File: src/rtl/accumulator_bank.sv
// -----------------------------------------------------------------------------
// accumulator_bank
//
// Bank of DEPTH accumulator registers, WIDTH bits each, sitting between the
// operand bus and the ALU. The register selected by WrSel can be loaded,
// accumulated into (add/sub) or shifted right in place. Carry and Zero flags
// are registered and describe the last executed operation. Two independent
// combinational read ports feed the ALU A and B operands.
//
// Optional build macro: ACCUM_SATURATE_EN
//   defined   : ADD that carries writes all-ones, SUB that borrows writes zero
//   undefined : ADD/SUB wrap modulo 2**WIDTH
//
// Ports
//   MainClock  in   1      system clock, rising edge
//   ClearB     in   1      asynchronous active-low reset
//   Latch      in   1      execute Op on register WrSel this edge
//   ClrReg     in   1      synchronous clear of register WrSel (beats Latch)
//   Op         in   2      00 LOAD, 01 ADD, 10 SUB, 11 SHR
//   WrSel      in   SELW   target register index
//   DataIn     in   WIDTH  operand / load value
//   RdSelA     in   SELW   read index for AluA
//   RdSelB     in   SELW   read index for AluB
//   AluA       out  WIDTH  register RdSelA (combinational, 0 if out of range)
//   AluB       out  WIDTH  register RdSelB (combinational, 0 if out of range)
//   Carry      out  1      carry / borrow / shift-out of last executed op
//   Zero       out  1      result of last executed op was zero
//   ValidMask  out  DEPTH  bit i set once register i has been written
// -----------------------------------------------------------------------------
module accumulator_bank #(
    parameter int WIDTH = 4,
    parameter int DEPTH = 4,
    parameter int SELW  = 2
) (
    input  logic             MainClock,
    input  logic             ClearB,
    input  logic             Latch,
    input  logic             ClrReg,
    input  logic [1:0]       Op,
    input  logic [SELW-1:0]  WrSel,
    input  logic [WIDTH-1:0] DataIn,
    input  logic [SELW-1:0]  RdSelA,
    input  logic [SELW-1:0]  RdSelB,
    output logic [WIDTH-1:0] AluA,
    output logic [WIDTH-1:0] AluB,
    output logic             Carry,
    output logic             Zero,
    output logic [DEPTH-1:0] ValidMask
);

    localparam logic [1:0] OP_LOAD = 2'b00;
    localparam logic [1:0] OP_ADD  = 2'b01;
    localparam logic [1:0] OP_SUB  = 2'b10;
    localparam logic [1:0] OP_SHR  = 2'b11;

    logic [WIDTH-1:0] r_regs [DEPTH];
    logic             r_carry;
    logic             r_zero;
    logic [DEPTH-1:0] r_valid;

    logic             w_wr_ok;
    logic [WIDTH-1:0] w_cur;
    logic [WIDTH:0]   w_sum;
    logic [WIDTH:0]   w_diff;
    logic [WIDTH-1:0] w_res;
    logic             w_res_carry;
    logic [WIDTH-1:0] w_next;
    logic             w_next_carry;
    logic [WIDTH-1:0] w_rd_a;
    logic [WIDTH-1:0] w_rd_b;

    // Write index in range; out-of-range writes leave every piece of state alone.
    assign w_wr_ok = (32'(WrSel) < DEPTH);

    // Read ports: AND-OR mux over the array, so an index with no matching
    // register naturally reads as zero.
    always_comb begin
        w_rd_a = {WIDTH{1'b0}};
        w_rd_b = {WIDTH{1'b0}};
        w_cur  = {WIDTH{1'b0}};
        for (int i = 0; i < DEPTH; i++) begin
            w_rd_a = w_rd_a | ({WIDTH{RdSelA == SELW'(i)}} & r_regs[i]);
            w_rd_b = w_rd_b | ({WIDTH{RdSelB == SELW'(i)}} & r_regs[i]);
            w_cur  = w_cur  | ({WIDTH{WrSel  == SELW'(i)}} & r_regs[i]);
        end
    end

    assign AluA = w_rd_a;
    assign AluB = w_rd_b;

    // Both arithmetic results carry one extra bit: carry-out for ADD, and for
    // SUB the top bit is set exactly when DataIn > current value (borrow).
    assign w_sum  = {1'b0, w_cur} + {1'b0, DataIn};
    assign w_diff = {1'b0, w_cur} - {1'b0, DataIn};

    // Operation result and carry for the selected register.
    always_comb begin
        w_res       = w_cur;
        w_res_carry = 1'b0;
        case (Op)
            OP_LOAD: begin
                w_res       = DataIn;
                w_res_carry = 1'b0;
            end
            OP_ADD: begin
                w_res_carry = w_sum[WIDTH];
`ifdef ACCUM_SATURATE_EN
                if (w_sum[WIDTH]) begin
                    w_res = {WIDTH{1'b1}};
                end else begin
                    w_res = w_sum[WIDTH-1:0];
                end
`else
                w_res = w_sum[WIDTH-1:0];
`endif
            end
            OP_SUB: begin
                w_res_carry = w_diff[WIDTH];
`ifdef ACCUM_SATURATE_EN
                if (w_diff[WIDTH]) begin
                    w_res = {WIDTH{1'b0}};
                end else begin
                    w_res = w_diff[WIDTH-1:0];
                end
`else
                w_res = w_diff[WIDTH-1:0];
`endif
            end
            OP_SHR: begin
                w_res       = {1'b0, w_cur[WIDTH-1:1]};
                w_res_carry = w_cur[0];
            end
            default: begin
                w_res       = w_cur;
                w_res_carry = 1'b0;
            end
        endcase
    end

    // ClrReg overrides whatever Op would have produced.
    always_comb begin
        w_next       = w_res;
        w_next_carry = w_res_carry;
        if (ClrReg) begin
            w_next       = {WIDTH{1'b0}};
            w_next_carry = 1'b0;
        end else begin
            w_next       = w_res;
            w_next_carry = w_res_carry;
        end
    end

    // Register array, flags and written-mask update.
    always_ff @(posedge MainClock or negedge ClearB) begin
        if (!ClearB) begin
            for (int i = 0; i < DEPTH; i++) begin
                r_regs[i] <= {WIDTH{1'b0}};
            end
            r_carry <= 1'b0;
            r_zero  <= 1'b1;
            r_valid <= {DEPTH{1'b0}};
        end else if (w_wr_ok && (ClrReg || Latch)) begin
            for (int i = 0; i < DEPTH; i++) begin
                if (WrSel == SELW'(i)) begin
                    r_regs[i]  <= w_next;
                    r_valid[i] <= 1'b1;
                end
            end
            r_carry <= w_next_carry;
            r_zero  <= (w_next == {WIDTH{1'b0}});
        end
    end

    assign Carry     = r_carry;
    assign Zero      = r_zero;
    assign ValidMask = r_valid;

endmodule

File: config.mk
export PLATFORM = ihp-sg13g2
export DESIGN_NAME = accumulator_bank
export DESIGN_NICKNAME = d
export VERILOG_FILES = /design/src/rtl/accumulator_bank.sv
export SDC_FILE = /design/constraint.sdc
export NUM_CORES = 1
export LEC_CHECK = 0
export BUFFER_PORTS_ARGS = -buffer_cell sg13g2_buf_1
export CAP_MARGIN = 0
export CORE_ASPECT_RATIO = 1.1
export CORE_MARGIN = 20
export CORE_UTILIZATION = 63
export DETAILED_ROUTE_END_ITERATION = 16
export PLACE_DENSITY = 0.88
export SLEW_MARGIN = 20
export SYNTH_ARGS = -nofsm -noshare
export SYNTH_HDL_FRONTEND = slang
export SYNTH_SLANG_ARGS = --single-unit
File: constraint.sdc
create_clock -name MainClock -period 2.15 [get_ports MainClock]
set_input_delay 0.1075 -clock MainClock [delete_from_list [all_inputs] [get_ports MainClock]]
set_output_delay 0.1075 -clock MainClock [all_outputs]
set_load 0.03 [all_outputs]
Yosys cells after proc, flatten, opt, wreduce, memory -nomap -nowiden
Cells that the tools add are included.

$add $sub $neg: 2. Eq/ne operators: 12. Muxes and demuxes: 4. Bitwise gates (word level): 21. Reductions and logical operators: 10.

Operators by type and width (number): 4-bit AND (12); 4-bit OR (9); 2-bit == test (second input constant) (8); 4-bit case mux with 4 select lines (1); 2-bit by 1-bit == test with 1-bit output (second input constant) (4); 2-bit logical NOT (4); 2-bit AND reduction (4); 4-bit by 4-bit adder with 5-bit output (1); 4-bit by 4-bit subtractor with 5-bit output (1); 4-bit logical NOT (1); 4-bit 2-to-1 mux (1); 1-bit case mux with 4 select lines (1); 1-bit logical OR (1); 1-bit 2-to-1 mux (1).

Register bits after elaboration: 22. Input port bits: 16. Output and inout port bits: 14.

Depth between registers and ports, before layout
Gate-level depths: netlist of run 1.

Depth after elaboration: 9. Mapped depth: 9. Mapped depth without buffers: 7.

Worst setup path after synthesis of run 1
No wires, ideal clock.

Kind: reg2reg. Start point: register r_regs[8] (netlist name). End point: register r_zero (netlist: Zero). Data arrival time: 1.225 ns. Required time: 2.017 ns. Path slack: 0.792 ns. Stages on the path, launching flop included: 8. Path buffers: 0. Period minus slack after synthesis: 1.358 ns. Cell sequence: dfrbpq_1 -> mux4_1 -> or4_1 -> nand4_1 -> o21ai_1 -> a21oi_1 -> nor4_2 -> a21oi_1.

Longest elaborated chain between the ends: 8.

RTL lines: from (decl) (RTL line 56) `logic [WIDTH-1:0] r_regs [DEPTH];`; from (signal, indexed assignment) (RTL line 157) `r_regs[i] <= {WIDTH{1'b0}};`; from (signal, indexed assignment) (RTL line 165) `r_regs[i] <= w_next;`; 4-bit AND * (RTL line 84) `w_cur = w_cur | ({WIDTH{WrSel == SELW'(i)}} & r_regs[i]);`; 4-bit OR * (3 in a row) (RTL line 84); 4-bit by 4-bit subtractor with 5-bit output or 4-bit by 4-bit adder with 5-bit output (tied branches) (RTL line 94, 93); 4-bit case mux with 4 select lines * (RTL line 100) `case (Op)`; 4-bit 2-to-1 mux * (RTL line 144) `if (ClrReg) begin`; 4-bit logical NOT * (RTL line 170) `r_zero <= (w_next == {WIDTH{1'b0}});`; to (signal assigned) (RTL line 170); to (decl) (RTL line 58) `logic r_zero;`.

Mark *: on every way between the ends. The rest lies on a longest branch, timed or not. A chain may end at the register's enable or synchronous reset.

Final worst setup path of run 1
Start point: register r_regs[1] (netlist name). End point: register r_regs[15] (netlist name).

Longest elaborated chain between the ends: 5.

RTL lines (RTL line): 4-bit AND * (84); 4-bit OR * (84); 4-bit by 4-bit subtractor with 5-bit output or 4-bit by 4-bit adder with 5-bit output (tied branches) (94, 93); 4-bit case mux with 4 select lines * (100); 4-bit 2-to-1 mux * (144).

Marks and branches as above.

==> metrics.txt, run 1 <==
Post-Syn Area=3259 sq um; CP max stage delay=290 ps; layout cell share with drive strength beyond 1=~6.2%; worst reg2reg startpoint=r_regs[1]; maximum clock rate=0.5549 GHz; grt Metal2 use=22.43%; H-tree depth=2; fraction of synthesized cell area in xor and xnor cells=2.227%; Fin. Hold Viols=0; Nets=approximately 240; Synth area leaders=dfrbpq_1, mux4_1, mux2_1; fin. max-slew vios=0; Sink Count=22; Setup TNS=0 ps; full die area=12530 sq um; top_reg_cell synth=dfrbpq_1; RSZ-0062 raised after global routing=no; Clock Tree Root=buf_4; post-synthesis mux area share=between 20% and 30%; vias in the first global route=approximately 1600; antenna violations before repair=0; routing usage on Metal4=0.8365%; Netlist cell types=36; DRC Markers=0; Clk pin slew, worst setup/hold paths=about 50 ps; VDD IR max=2.983 mV; Boundary Pins=30; Placed Area=approximately 3400 sq um; Yosys reg bits=22; top cell type's share of synthesized area=33.07%; Total GRT Usage=between 7 and 8%; RR Endpoint=r_regs[15]; Slew HR=between 70% and 80%; First DRT Iteration DRCs=roughly 150; via count=1738; First-pass DRT Iterations=4; worst-path fanout max=7; Final period util=approximately 84%; Metal3 track utilization from global routing=9.854%; cts bufs inserted=5; cells along the critical path=mux4_1 -> buf_1 -> or4_1 -> nand4_1 -> o21ai_1 -> a21oi_1 -> nor4_2 -> o21ai_1; top-count cell post-synth=dfrbpq_1; pwr dens=about 370 nW/um^2; Clock Latency Late Sink=190 ps; Synth area leader=dfrbpq_1; Slowest-stage cell, CP=mux4_1; post-detailed-routing wire length=between 7000 and 8000 um; Simple-Gate Fraction of Synth Area=between 20% and 30%; die width=108.6 um; fin area=between 3000 and 4000 sq um; largest family of logic cells by synthesized area=multiplexers; R2R Setup Slk=~350 ps; TritonCTS clock tree=done; Hold Crit Depth=3; endpoints failing setup=0; routed len/inst=around 32 um; worst hold endpoint=Carry; critical path type=flip-flop to flip-flop; skew final=roughly 3.1 ps; R2R cell count=8; fill cell instance count of the final layout=around 220; Worst Path Buf+Inv=1; Area growth, synth to finish=5.846%; outcome=completed; post-synthesis sequential area ratio=roughly 33%; max-fanout violation count=0; minimum clock period=approximately 1800 ps; FP Rows=19; WP data required=between 2000 and 2500 ps; Post-CTS Resized=0; gr busiest metal=Metal2; PortBufs=29; MaxCap Viol Count=0; CP most frequent cell=o21ai_1; core region area=between 4000 and 5000 sq um; Compound-Gate Fraction of Synth Area=about 11%; synth warn=1; Critical Path Sink Type=flip-flop; Startpoint Class=flip-flop; syn_nets=between 200 and 250; total gr overflow=0; leakage=between 100 and 150 nW; Inserted Diodes=0; worst path arrival time=~1900 ps; largest net degree at the start of global routing=9; Hold Path Origin=Latch; Post-Synthesis Cells=189; RD Place Congestion=between 0.5 and 0.6; Worst-Margin Slew=502.5 ps; # Taps=0; Die Height=around 120 um; Initial Util=66.57%; Mapped Avg Cell Area=approximately 17 sq um; hold crit path type=input port to flip-flop; Crit path max-delay family=simple AND/OR/NAND/NOR gates; antenna-violating nets left=0; DP Wirelength=~6000 um; DR vias/cell=7.690; synth cell count leaders=dfrbpq_1, o21ai_1, nand2_1; Post-CTS Hold Buffers=0; first-pass GRT wire length=between 10000 and 15000 um; clock tree buffer depth=2; Post-CTS Setup Bufs=0
-- cells by family (layout without fill, tap and decap cells) --
| family | after synthesis | after routing |
|---|---|---|
| AND/OR/NAND/NOR | 79 | 79 |
| XOR/XNOR | 5 | 5 |
| AO/OA/AOI/OAI | 35 | 35 |
| flip-flops | 22 | 22 |
| buffers and inverters | 19 | 56 |
| multiplexers | 29 | 29 |
-- layout make-up --
class | count | area [sq um] | share of cell area [%]
clock buffer | 5 | 72.58 | 2.104
clock inverter | 2 | 10.89 | 0.3156
inverter | 10 | 56.25 | 1.631
multi-input combinational | 148 | 1949 | 56.50
sequential | 22 | 1078 | 31.25
timing repair buffer | 39 | 283.0 | 8.206
-- where the power goes --
| group | internal (mW) | switching, mW | total [mW] |
|---|---|---|---|
| clock | 0.0885 | 0.0905 | 0.179 |
| sequential | 0.630 | 0.0481 | 0.678 |
| combinational | 0.188 | 0.233 | 0.421 |
| total | 0.906 | 0.371 | 1.28 |
-- cells in the final DEF (no fill, tap or decap) --
master     n
nand3_1    6
a22oi_1    1
mux2_1    17
o21ai_1   20
nor2_1    14
xnor2_1    4
or3_1      1
dfrbpq_1  22
and2_1     5
nand4_1    2
nor3_2     1
inv_1     11
nor3_1     5
and3_1     1
mux4_1    12
nand2_1   19
nor4_2     2
inv_2      1
or4_1      3
buf_4      5
a221oi_1   5
nor4_1     1
or2_1      3
nand2b_1   7
a21oi_1    7
a21oi_2    2
nor2b_1    1
and4_1     1
nand3b_1   4
nor2_2     1
buf_1     39
or3_2      1
and4_2     1
xor2_1     1
-- worst max path at each step --
stage,start,to,cells after the start
global route,r_regs[1],r_regs[15],8
global placement,WrSel[1],Zero,9
finish,r_regs[1],r_regs[15],8
floorplan,r_regs[8],Zero,7
CTS,r_regs[1],r_regs[15],8
detailed placement,WrSel[1],r_regs[15],9
-- metal layers --
metal | vias to the layer above | routed length, um
Metal2 | 800 | 3726
Metal4 | 0 | 764
Metal3 | 137 | 2668
Metal1 | 801 | -
Metal5 | - | 0
-- per-stage QoR --
stage / setup slack (ps) / utilization, % / power (mW) / cells / hold WS (ps)
after floorplan: 792.3 / - / 1.001 / 189 / 204.5
after global placement: 430.8 / 68.75 / 1.065 / 219 / 272.8
after detailed placement: 325.4 / 68.75 / 1.097 / 219 / 276.1
after CTS: 385.4 / 70.46 / 1.274 / 226 / 193.3
after global routing: 247.5 / 70.46 / 1.328 / 226 / 205.1
final: 347.8 / 70.46 / 1.278 / 226 / 205.7
-- flip-flops by register name, summed over array words and instances, names as in the netlist --
signal,flops
r_regs,16
ValidMask,4
Carry,1
Zero,1
-- worst reg2reg max path, delay by kind of cell, from the launching register on --
| kind | cells | stage delay [ps] |
|---|---|---|
| simple gates | 3 | 560 |
| compound gates | 3 | 400 |
| mux | 1 | 290 |
| flops | 1 | 230 |
| buf+inv | 1 | 180 |
Power figures use the tool's default switching activity.
==> run 2: changes to the inputs <==
--- a/config.mk
+++ b/config.mk
@@ -5,13 +5,14 @@
 export SDC_FILE = /design/constraint.sdc
 export NUM_CORES = 1
 export LEC_CHECK = 0
+export ABC_AREA = 1
 export BUFFER_PORTS_ARGS = -buffer_cell sg13g2_buf_1
 export CAP_MARGIN = 0
 export CORE_ASPECT_RATIO = 1.1
 export CORE_MARGIN = 20
-export CORE_UTILIZATION = 63
+export CORE_UTILIZATION = 57
 export DETAILED_ROUTE_END_ITERATION = 16
-export PLACE_DENSITY = 0.88
+export PLACE_DENSITY = 0.82
 export SLEW_MARGIN = 20
 export SYNTH_ARGS = -nofsm -noshare
 export SYNTH_HDL_FRONTEND = slang
==> constraint.sdc (replaced) <==
create_clock -name MainClock -period 1.7 [get_ports MainClock]
set_input_delay 0.085 -clock MainClock [delete_from_list [all_inputs] [get_ports MainClock]]
set_output_delay 0.085 -clock MainClock [all_outputs]
set_load 0.03 [all_outputs]
==> metrics.txt, run 2 <==
First-pass DRT Iterations=4 (unchanged); Fin. Hold Viols=0 (unchanged); Die Height=114.1 um (was 115.4 um); leakage=98.70 nW (was 110.1 nW); via count=1600 (was 1738); R2R Setup Slk=320 ps (was 350 ps); Placed Area=3066 sq um (was 3366 sq um); Post-Synthesis Cells=235 (was 189); Tot Pwr=1.311 mW (was 1.278 mW); TritonCTS clock tree=done (unchanged); RSZ-0062 raised after global routing=no (unchanged); cells along the critical path=nand3_1 -> nand2_1 -> nor3_1 -> o21ai_1 -> nand2_2 -> nand2_1 -> nand2_1 -> nand3_1 -> nand2_1 -> nor2_1 -> nor2b_2 -> nand2b_1 -> nand2_1 (was mux4_1 -> buf_1 -> or4_1 -> nand4_1 -> o21ai_1 -> a21oi_1 -> nor4_2 -> o21ai_1); post-synthesis mux area share=0% (was 23.50%); largest net degree at the start of global routing=9 (unchanged); cts bufs inserted=5 (unchanged); Routed Metal4 length=133 um (was 764 um); VDD IR max=5.161 mV (was 2.983 mV); Post-CTS Resized=0 (unchanged); fill cell instance count of the final layout=251 (was 224); Post-Syn Area=2843 sq um (was 3259 sq um); synth warn=1 (unchanged); Slew HR=87.57% (was 79.96%); most frequent cells in the layout=nand2_1, buf_1, nor2_1, inv_1, dfrbpq_1 (was buf_1, dfrbpq_1, o21ai_1, nand2_1, mux2_1); vias in the first global route=1560 (was 1630); syn_nets=251 (was 205); Total GRT Usage=6.972% (was 7.821%); Worst Path Buf+Inv=0 (was 1); Yosys reg bits=22 (unchanged); MaxCap Viol Count=0 (unchanged); post-detailed-routing wire length=5684 um (was 7159 um); core region area=4540 sq um (was 4895 sq um); endpoints failing setup=0 (unchanged); sequential share of power=62.8% (was 53.1%); fin cells=275 (was 226); WP data required=1780 ps (was 2200 ps); Slowest-stage cell, CP=dfrbpq_1 (was mux4_1); Post-CTS Hold Buffers=0 (unchanged); layout cell share with drive strength beyond 1=7.273% (was 6.195%); worst path arrival time=1460 ps (was 1860 ps); H-tree depth=2 (unchanged); placed insts=268 (was 219); DP Wirelength=4628 um (was 5843 um); Hold Crit Depth=2 (was 3); top cell type's share of synthesized area=37.91% (was 33.07%); Core Util, Final=68.79% (was 70.46%); RD Place Congestion=0.4736 (was 0.5268); RR Endpoint=r_regs[15] (unchanged); largest family of logic cells by synthesized area=simple AND/OR/NAND/NOR gates (was multiplexers); max FFs per register=16 (unchanged); antenna violations before repair=0 (unchanged); DR vias/cell=5.818 (was 7.690); Synth area leaders=dfrbpq_1, nand2_1, nor2_1 (was dfrbpq_1, mux4_1, mux2_1); fin. max-slew vios=0 (unchanged); Compound-Gate Fraction of Synth Area=13.77% (was 10.97%); Synth area leader=dfrbpq_1 (unchanged); PortBufs=29 (unchanged); top_reg_cell synth=dfrbpq_1 (unchanged); hold crit path type=input port to flip-flop (unchanged); Inserted Diodes=0 (unchanged); R2R cell count=13 (was 8); fin area=3123 sq um (was 3449 sq um); skew final=4.821 ps (was 3.145 ps); first-pass GRT wire length=9360 um (was 11150 um); FP Rows=18 (was 19); top-count cell post-synth=nand2_1 (was dfrbpq_1); Clk pin slew, worst setup/hold paths=70 ps (was 50 ps); total gr overflow=0 (unchanged); Final period util=81.28% (was 83.82%); WL Metal2=3147 um (was 3726 um); combinational share of power=24.2% (was 32.9%); Startpoint Class=flip-flop (unchanged); Crit path max-delay family=simple AND/OR/NAND/NOR gates (unchanged); outcome=completed (unchanged); Clock Latency Late Sink=200 ps (was 190 ps); worst hold endpoint=Carry (unchanged); worst reg2reg startpoint=r_regs[0] (was r_regs[1]); worst-path fanout max=5 (was 7); pwr dens=419.7 nW/um^2 (was 370.4 nW/um^2); Setup TNS=0 ps (unchanged); # Taps=0 (unchanged); Clock Power Share=13.1% (was 14.0%); First DRT Iteration DRCs=90 (was 153); Boundary Pins=30 (unchanged); CP most frequent cell=nand2_1 (was o21ai_1); Switch Pwr=0.3697 mW (was 0.3714 mW); Area growth, synth to finish=9.828% (was 5.846%); DRC Markers=0 (unchanged); critical path type=flip-flop to flip-flop (unchanged); Critical Path Sink Type=flip-flop (unchanged); CP max stage delay=230 ps (was 290 ps); Simple-Gate Fraction of Synth Area=42.06% (was 23.11%); Metal3 routed WL=2402 um (was 2668 um); routed len/inst=20.67 um (was 31.68 um); fraction of synthesized cell area in xor and xnor cells=0.5106% (was 2.227%); Nets=291 (was 242); sw frac=28.21% (was 29.07%); clock tree buffer depth=2 (unchanged); Mapped Avg Cell Area=12.10 sq um (was 17.24 sq um); minimum clock period=1382 ps (was 1802 ps); Clock Tree Root=buf_2 (was buf_4); maximum clock rate=0.7237 GHz (was 0.5549 GHz); Sink Count=22 (unchanged); Initial Util=62.63% (was 66.57%); internal power=0.9408 mW (was 0.9060 mW); max-fanout violation count=0 (unchanged); post-synthesis sequential area ratio=37.91% (was 33.07%); full die area=12240 sq um (was 12530 sq um); synth cell count leaders=nand2_1, nor2_1, inv_1 (was dfrbpq_1, o21ai_1, nand2_1); Hold Path Origin=Latch (unchanged); Top reg by flops=r_regs (unchanged); die width=107.3 um (was 108.6 um); Worst-Margin Slew=311.6 ps (was 502.5 ps); Netlist cell types=20 (was 36); antenna-violating nets left=0 (unchanged); Post-CTS Setup Bufs=0 (unchanged); most common cell after layout, fill and taps aside=nand2_1 (was buf_1)
## run 2: changes by cell type in the layout (fill, tap and decap cells not counted), sizes merged, moves of 12 or more
cell   delta
nor2     +16
a22oi    +12
nor2b    +12
mux4     -12
nand3    +15
mux2     -17
nand2    +52
inv      +14
## run 2: worst max-delay path by stage
| stage | from | end | depth (start not counted) |
|---|---|---|---|
| 4_1_cts | r_regs[0] | r_regs[15] | 13 |
| 3_3_place_gp | WrSel[0] | r_regs[15] | 16 |
| 6_report | r_regs[0] | r_regs[15] | 13 |
| 5_1_grt | r_regs[0] | r_regs[15] | 13 |
| 3_5_place_dp | WrSel[0] | r_regs[15] | 16 |
| 2_1_floorplan | r_regs[1] | r_regs[15] | 13 |
## run 2: cells by family (layout without fill, tap and decap cells)
group | after synthesis | after routing
buf+inv | 26 | 66
xor+xnor | 1 | 1
flops | 22 | 22
simple gates | 146 | 146
compound gates | 40 | 40
## run 2: routing by layer
layer   up-vias  share of wire [%]  global-route usage, %
Metal5        -                  0                      0
Metal4        0                2.3                      0
Metal3       29                 42                  10.62
Metal2      705                 55                  18.18
Metal1      866                  -                      -
## run 2: stage by stage
stage | setup WS, ps | hold slack (ps)
after floorplan | 538.8 | 160.7
after global placement | 215.1 | 271.7
after detailed placement | 163.6 | 276.4
after CTS | 311.2 | 82.55
after global routing | 165.7 | 87.26
final | 318.2 | 79.87
## run 2: cell type report
cell class                      instances  area [sq um]  area share, %
Clock inverter                          2         10.89         0.3486
Multi-Input combinational cell        187          1602          51.31
Sequential cell                        22          1078          34.51
Timing Repair Buffer                   35         254.0          8.135
Inverter                               24         132.5          4.242
Clock buffer                            5         45.36          1.453
## run 2: power groups by stage
stage | clock network (mW) | logic [mW] | registers [mW]
after floorplan | 0 | 0.235 | 0.809
after global placement | 0 | 0.312 | 0.835
after detailed placement | 0 | 0.317 | 0.833
after CTS | 0.172 | 0.318 | 0.822
after global routing | 0.194 | 0.355 | 0.830
final | 0.171 | 0.317 | 0.823
==> run 3: changes to the inputs <==
--- a/config.mk
+++ b/config.mk
@@ -10,9 +10,9 @@
 export CAP_MARGIN = 0
 export CORE_ASPECT_RATIO = 1.1
 export CORE_MARGIN = 20
-export CORE_UTILIZATION = 57
+export CORE_UTILIZATION = 51
 export DETAILED_ROUTE_END_ITERATION = 16
-export PLACE_DENSITY = 0.82
+export PLACE_DENSITY = 0.77
 export SLEW_MARGIN = 20
 export SYNTH_ARGS = -nofsm -noshare
 export SYNTH_HDL_FRONTEND = slang
==> constraint.sdc (replaced) <==
create_clock -name MainClock -period 1.2 [get_ports MainClock]
set_input_delay 0.06 -clock MainClock [delete_from_list [all_inputs] [get_ports MainClock]]
set_output_delay 0.06 -clock MainClock [all_outputs]
set_load 0.03 [all_outputs]
==> metrics.txt, run 3 (same netlist as run 2, synthesis figures left out) <==
most common cell after layout, fill and taps aside=buf_1 (was nand2_1); Final period util=108.2% (was 81.28%); worst slack, placed=-220.9 ps (was 163.6 ps); skew final=4.332 ps (was 4.821 ps); Hold Crit Depth=2 (unchanged); Worst-Margin Slew=224.4 ps (was 311.6 ps); hold crit path type=input port to flip-flop (unchanged); Core Util, Final=68.95% (was 68.79%); WL Metal2=3575 um (was 3147 um); pwr dens=563.4 nW/um^2 (was 419.7 nW/um^2); post-detailed-routing wire length=6617 um (was 5684 um); First-pass DRT Iterations=4 (unchanged); die width=111.2 um (was 107.3 um); Top reg by flops=r_regs (unchanged); WP data required=1270 ps (was 1780 ps); core region area=5334 sq um (was 4540 sq um); Initial Util=53.30% (was 62.63%); first-pass GRT wire length=10250 um (was 9360 um); Metal3 routed WL=2645 um (was 2402 um); worst path arrival time=1370 ps (was 1460 ps); MaxCap Viol Count=0 (unchanged); placed insts=318 (was 268); max FFs per register=16 (unchanged); DP Wirelength=5321 um (was 4628 um); Inserted Diodes=0 (unchanged); fin cells=331 (was 275); DR vias/cell=5.640 (was 5.818); total gr overflow=0 (unchanged); worst setup margin=-98.98 ps (was 318.2 ps); Routed Metal4 length=396 um (was 133 um); Nets=347 (was 291); Die Height=118.3 um (was 114.1 um); antenna violations before repair=0 (unchanged); critical path type=flip-flop to flip-flop (unchanged); CP max stage delay=190 ps (was 230 ps); Post-CTS Hold Buffers=0 (unchanged); routed len/inst=19.99 um (was 20.67 um); DRC Markers=0 (unchanged); Slowest-stage cell, CP=dfrbpq_1 (unchanged); Slew HR=91.05% (was 87.57%); Area growth, synth to finish=29.36% (was 9.828%); most frequent cells in the layout=buf_1, nand2_1, nor2_1, inv_1, nand3_1 (was nand2_1, buf_1, nor2_1, inv_1, dfrbpq_1); full die area=13150 sq um (was 12240 sq um); # Taps=0 (unchanged); H-tree depth=2 (unchanged); clock tree buffer depth=2 (unchanged); RSZ-0062 raised after global routing=yes (was no); vias in the first global route=1732 (was 1560); Clock Latency Late Sink=190 ps (was 200 ps); cts bufs inserted=5 (unchanged); Clock Tree Root=buf_4 (was buf_2); Critical Path Sink Type=flip-flop (unchanged); largest net degree at the start of global routing=9 (unchanged); Startpoint Class=flip-flop (unchanged); minimum clock period=1299 ps (was 1382 ps); First DRT Iteration DRCs=102 (was 90); maximum clock rate=0.7698 GHz (was 0.7237 GHz); PortBufs=29 (unchanged); Fin. Hold Viols=0 (unchanged); worst-path fanout max=5 (unchanged); VDD IR max=11.10 mV (was 5.161 mV); failing checks=negative setup slack; outcome=finished with violations (was completed); leakage=118.0 nW (was 98.70 nW); Clk pin slew, worst setup/hold paths=40 ps (was 70 ps); fin. max-slew vios=0 (unchanged); via count=1867 (was 1600); endpoints failing setup=10 (was 0); Total GRT Usage=6.972% (about the same); Boundary Pins=30 (unchanged); RD Place Congestion=0.4900 (was 0.4736); R2R cell count=13 (unchanged); antenna-violating nets left=0 (unchanged); Sink Count=22 (unchanged); layout cell share with drive strength beyond 1=14.80% (was 7.273%); max-fanout violation count=0 (unchanged); TritonCTS clock tree=done (unchanged); FP Rows=20 (was 18); cells along the critical path=nand3_1 -> nand2_2 -> o21ai_1 -> nand2_2 -> nand2_2 -> nand3_1 -> nand3_1 -> nand2_1 -> nor2_1 -> nor2_2 -> nor2b_2 -> nor2b_1 -> nor2b_1 (was nand3_1 -> nand2_1 -> nor3_1 -> o21ai_1 -> nand2_2 -> nand2_1 -> nand2_1 -> nand3_1 -> nand2_1 -> nor2_1 -> nor2b_2 -> nand2b_1 -> nand2_1)
## run 3: critical path: cells and delay by family, from the launching register on
| kind | cells | cell delay, ps |
|---|---|---|
| flip-flops | 1 | 190 |
| AO/OA/AOI/OAI | 1 | 150 |
| AND/OR/NAND/NOR | 12 | 840 |
## run 3: cell type report
cell class / instances / area (sq um)
repair buffers: 91 / 685.8
flip-flops and latches: 22 / 1081
inverters: 24 / 137.9
multi-input cells: 187 / 1689
fillers: 294 / 1657
clock inverters: 2 / 10.89
clock buffers: 5 / 72.58
## run 3: path summary, 6_finish.rpt
check / start / to / slack [ps]
max: r_regs[9] / Zero / -100
min: Latch / Carry / 80
max reg2reg: r_regs[9] / Zero / -100
min reg2reg: ValidMask[1] / ValidMask[1] / 290
max in group asynchronous: ClearB / r_regs[14] / 730
min in group asynchronous: ClearB / r_regs[11] / 180
## run 3: timing repair
action	CTS	global route
setup endpoints to repair	14	15
cloned	0	0
gates resized for setup	9	19
pin swaps	7	12
setup buffers	4	4
## run 3: stage by stage
step                      instance area [sq um]  hold WS, ps  power, mW  setup TNS [ps]
after floorplan                            2843        135.7      1.478               0
after global placement                     3435        270.8      1.697           -2150
after detailed placement                   3435        279.6      1.707           -2516
after CTS                                  3580        83.84      2.033          -303.7
after global routing                       3678        98.45      2.175           -2123
final                                      3678        78.75      2.072          -806.0
## run 3: per-layer routing
layer	track usage (%)	vias to the layer above	part of all wire [%]
Metal2	19.48	820	54
Metal1	-	974	-
Metal4	0.2583	0	6.0
Metal3	9.525	73	40
Metal5	0	-	0
## run 3: where the power goes
part           internal, mW  switching (mW)
combinational         0.244           0.390
clock                 0.158           0.153
sequential             1.09          0.0334
total                  1.50           0.577
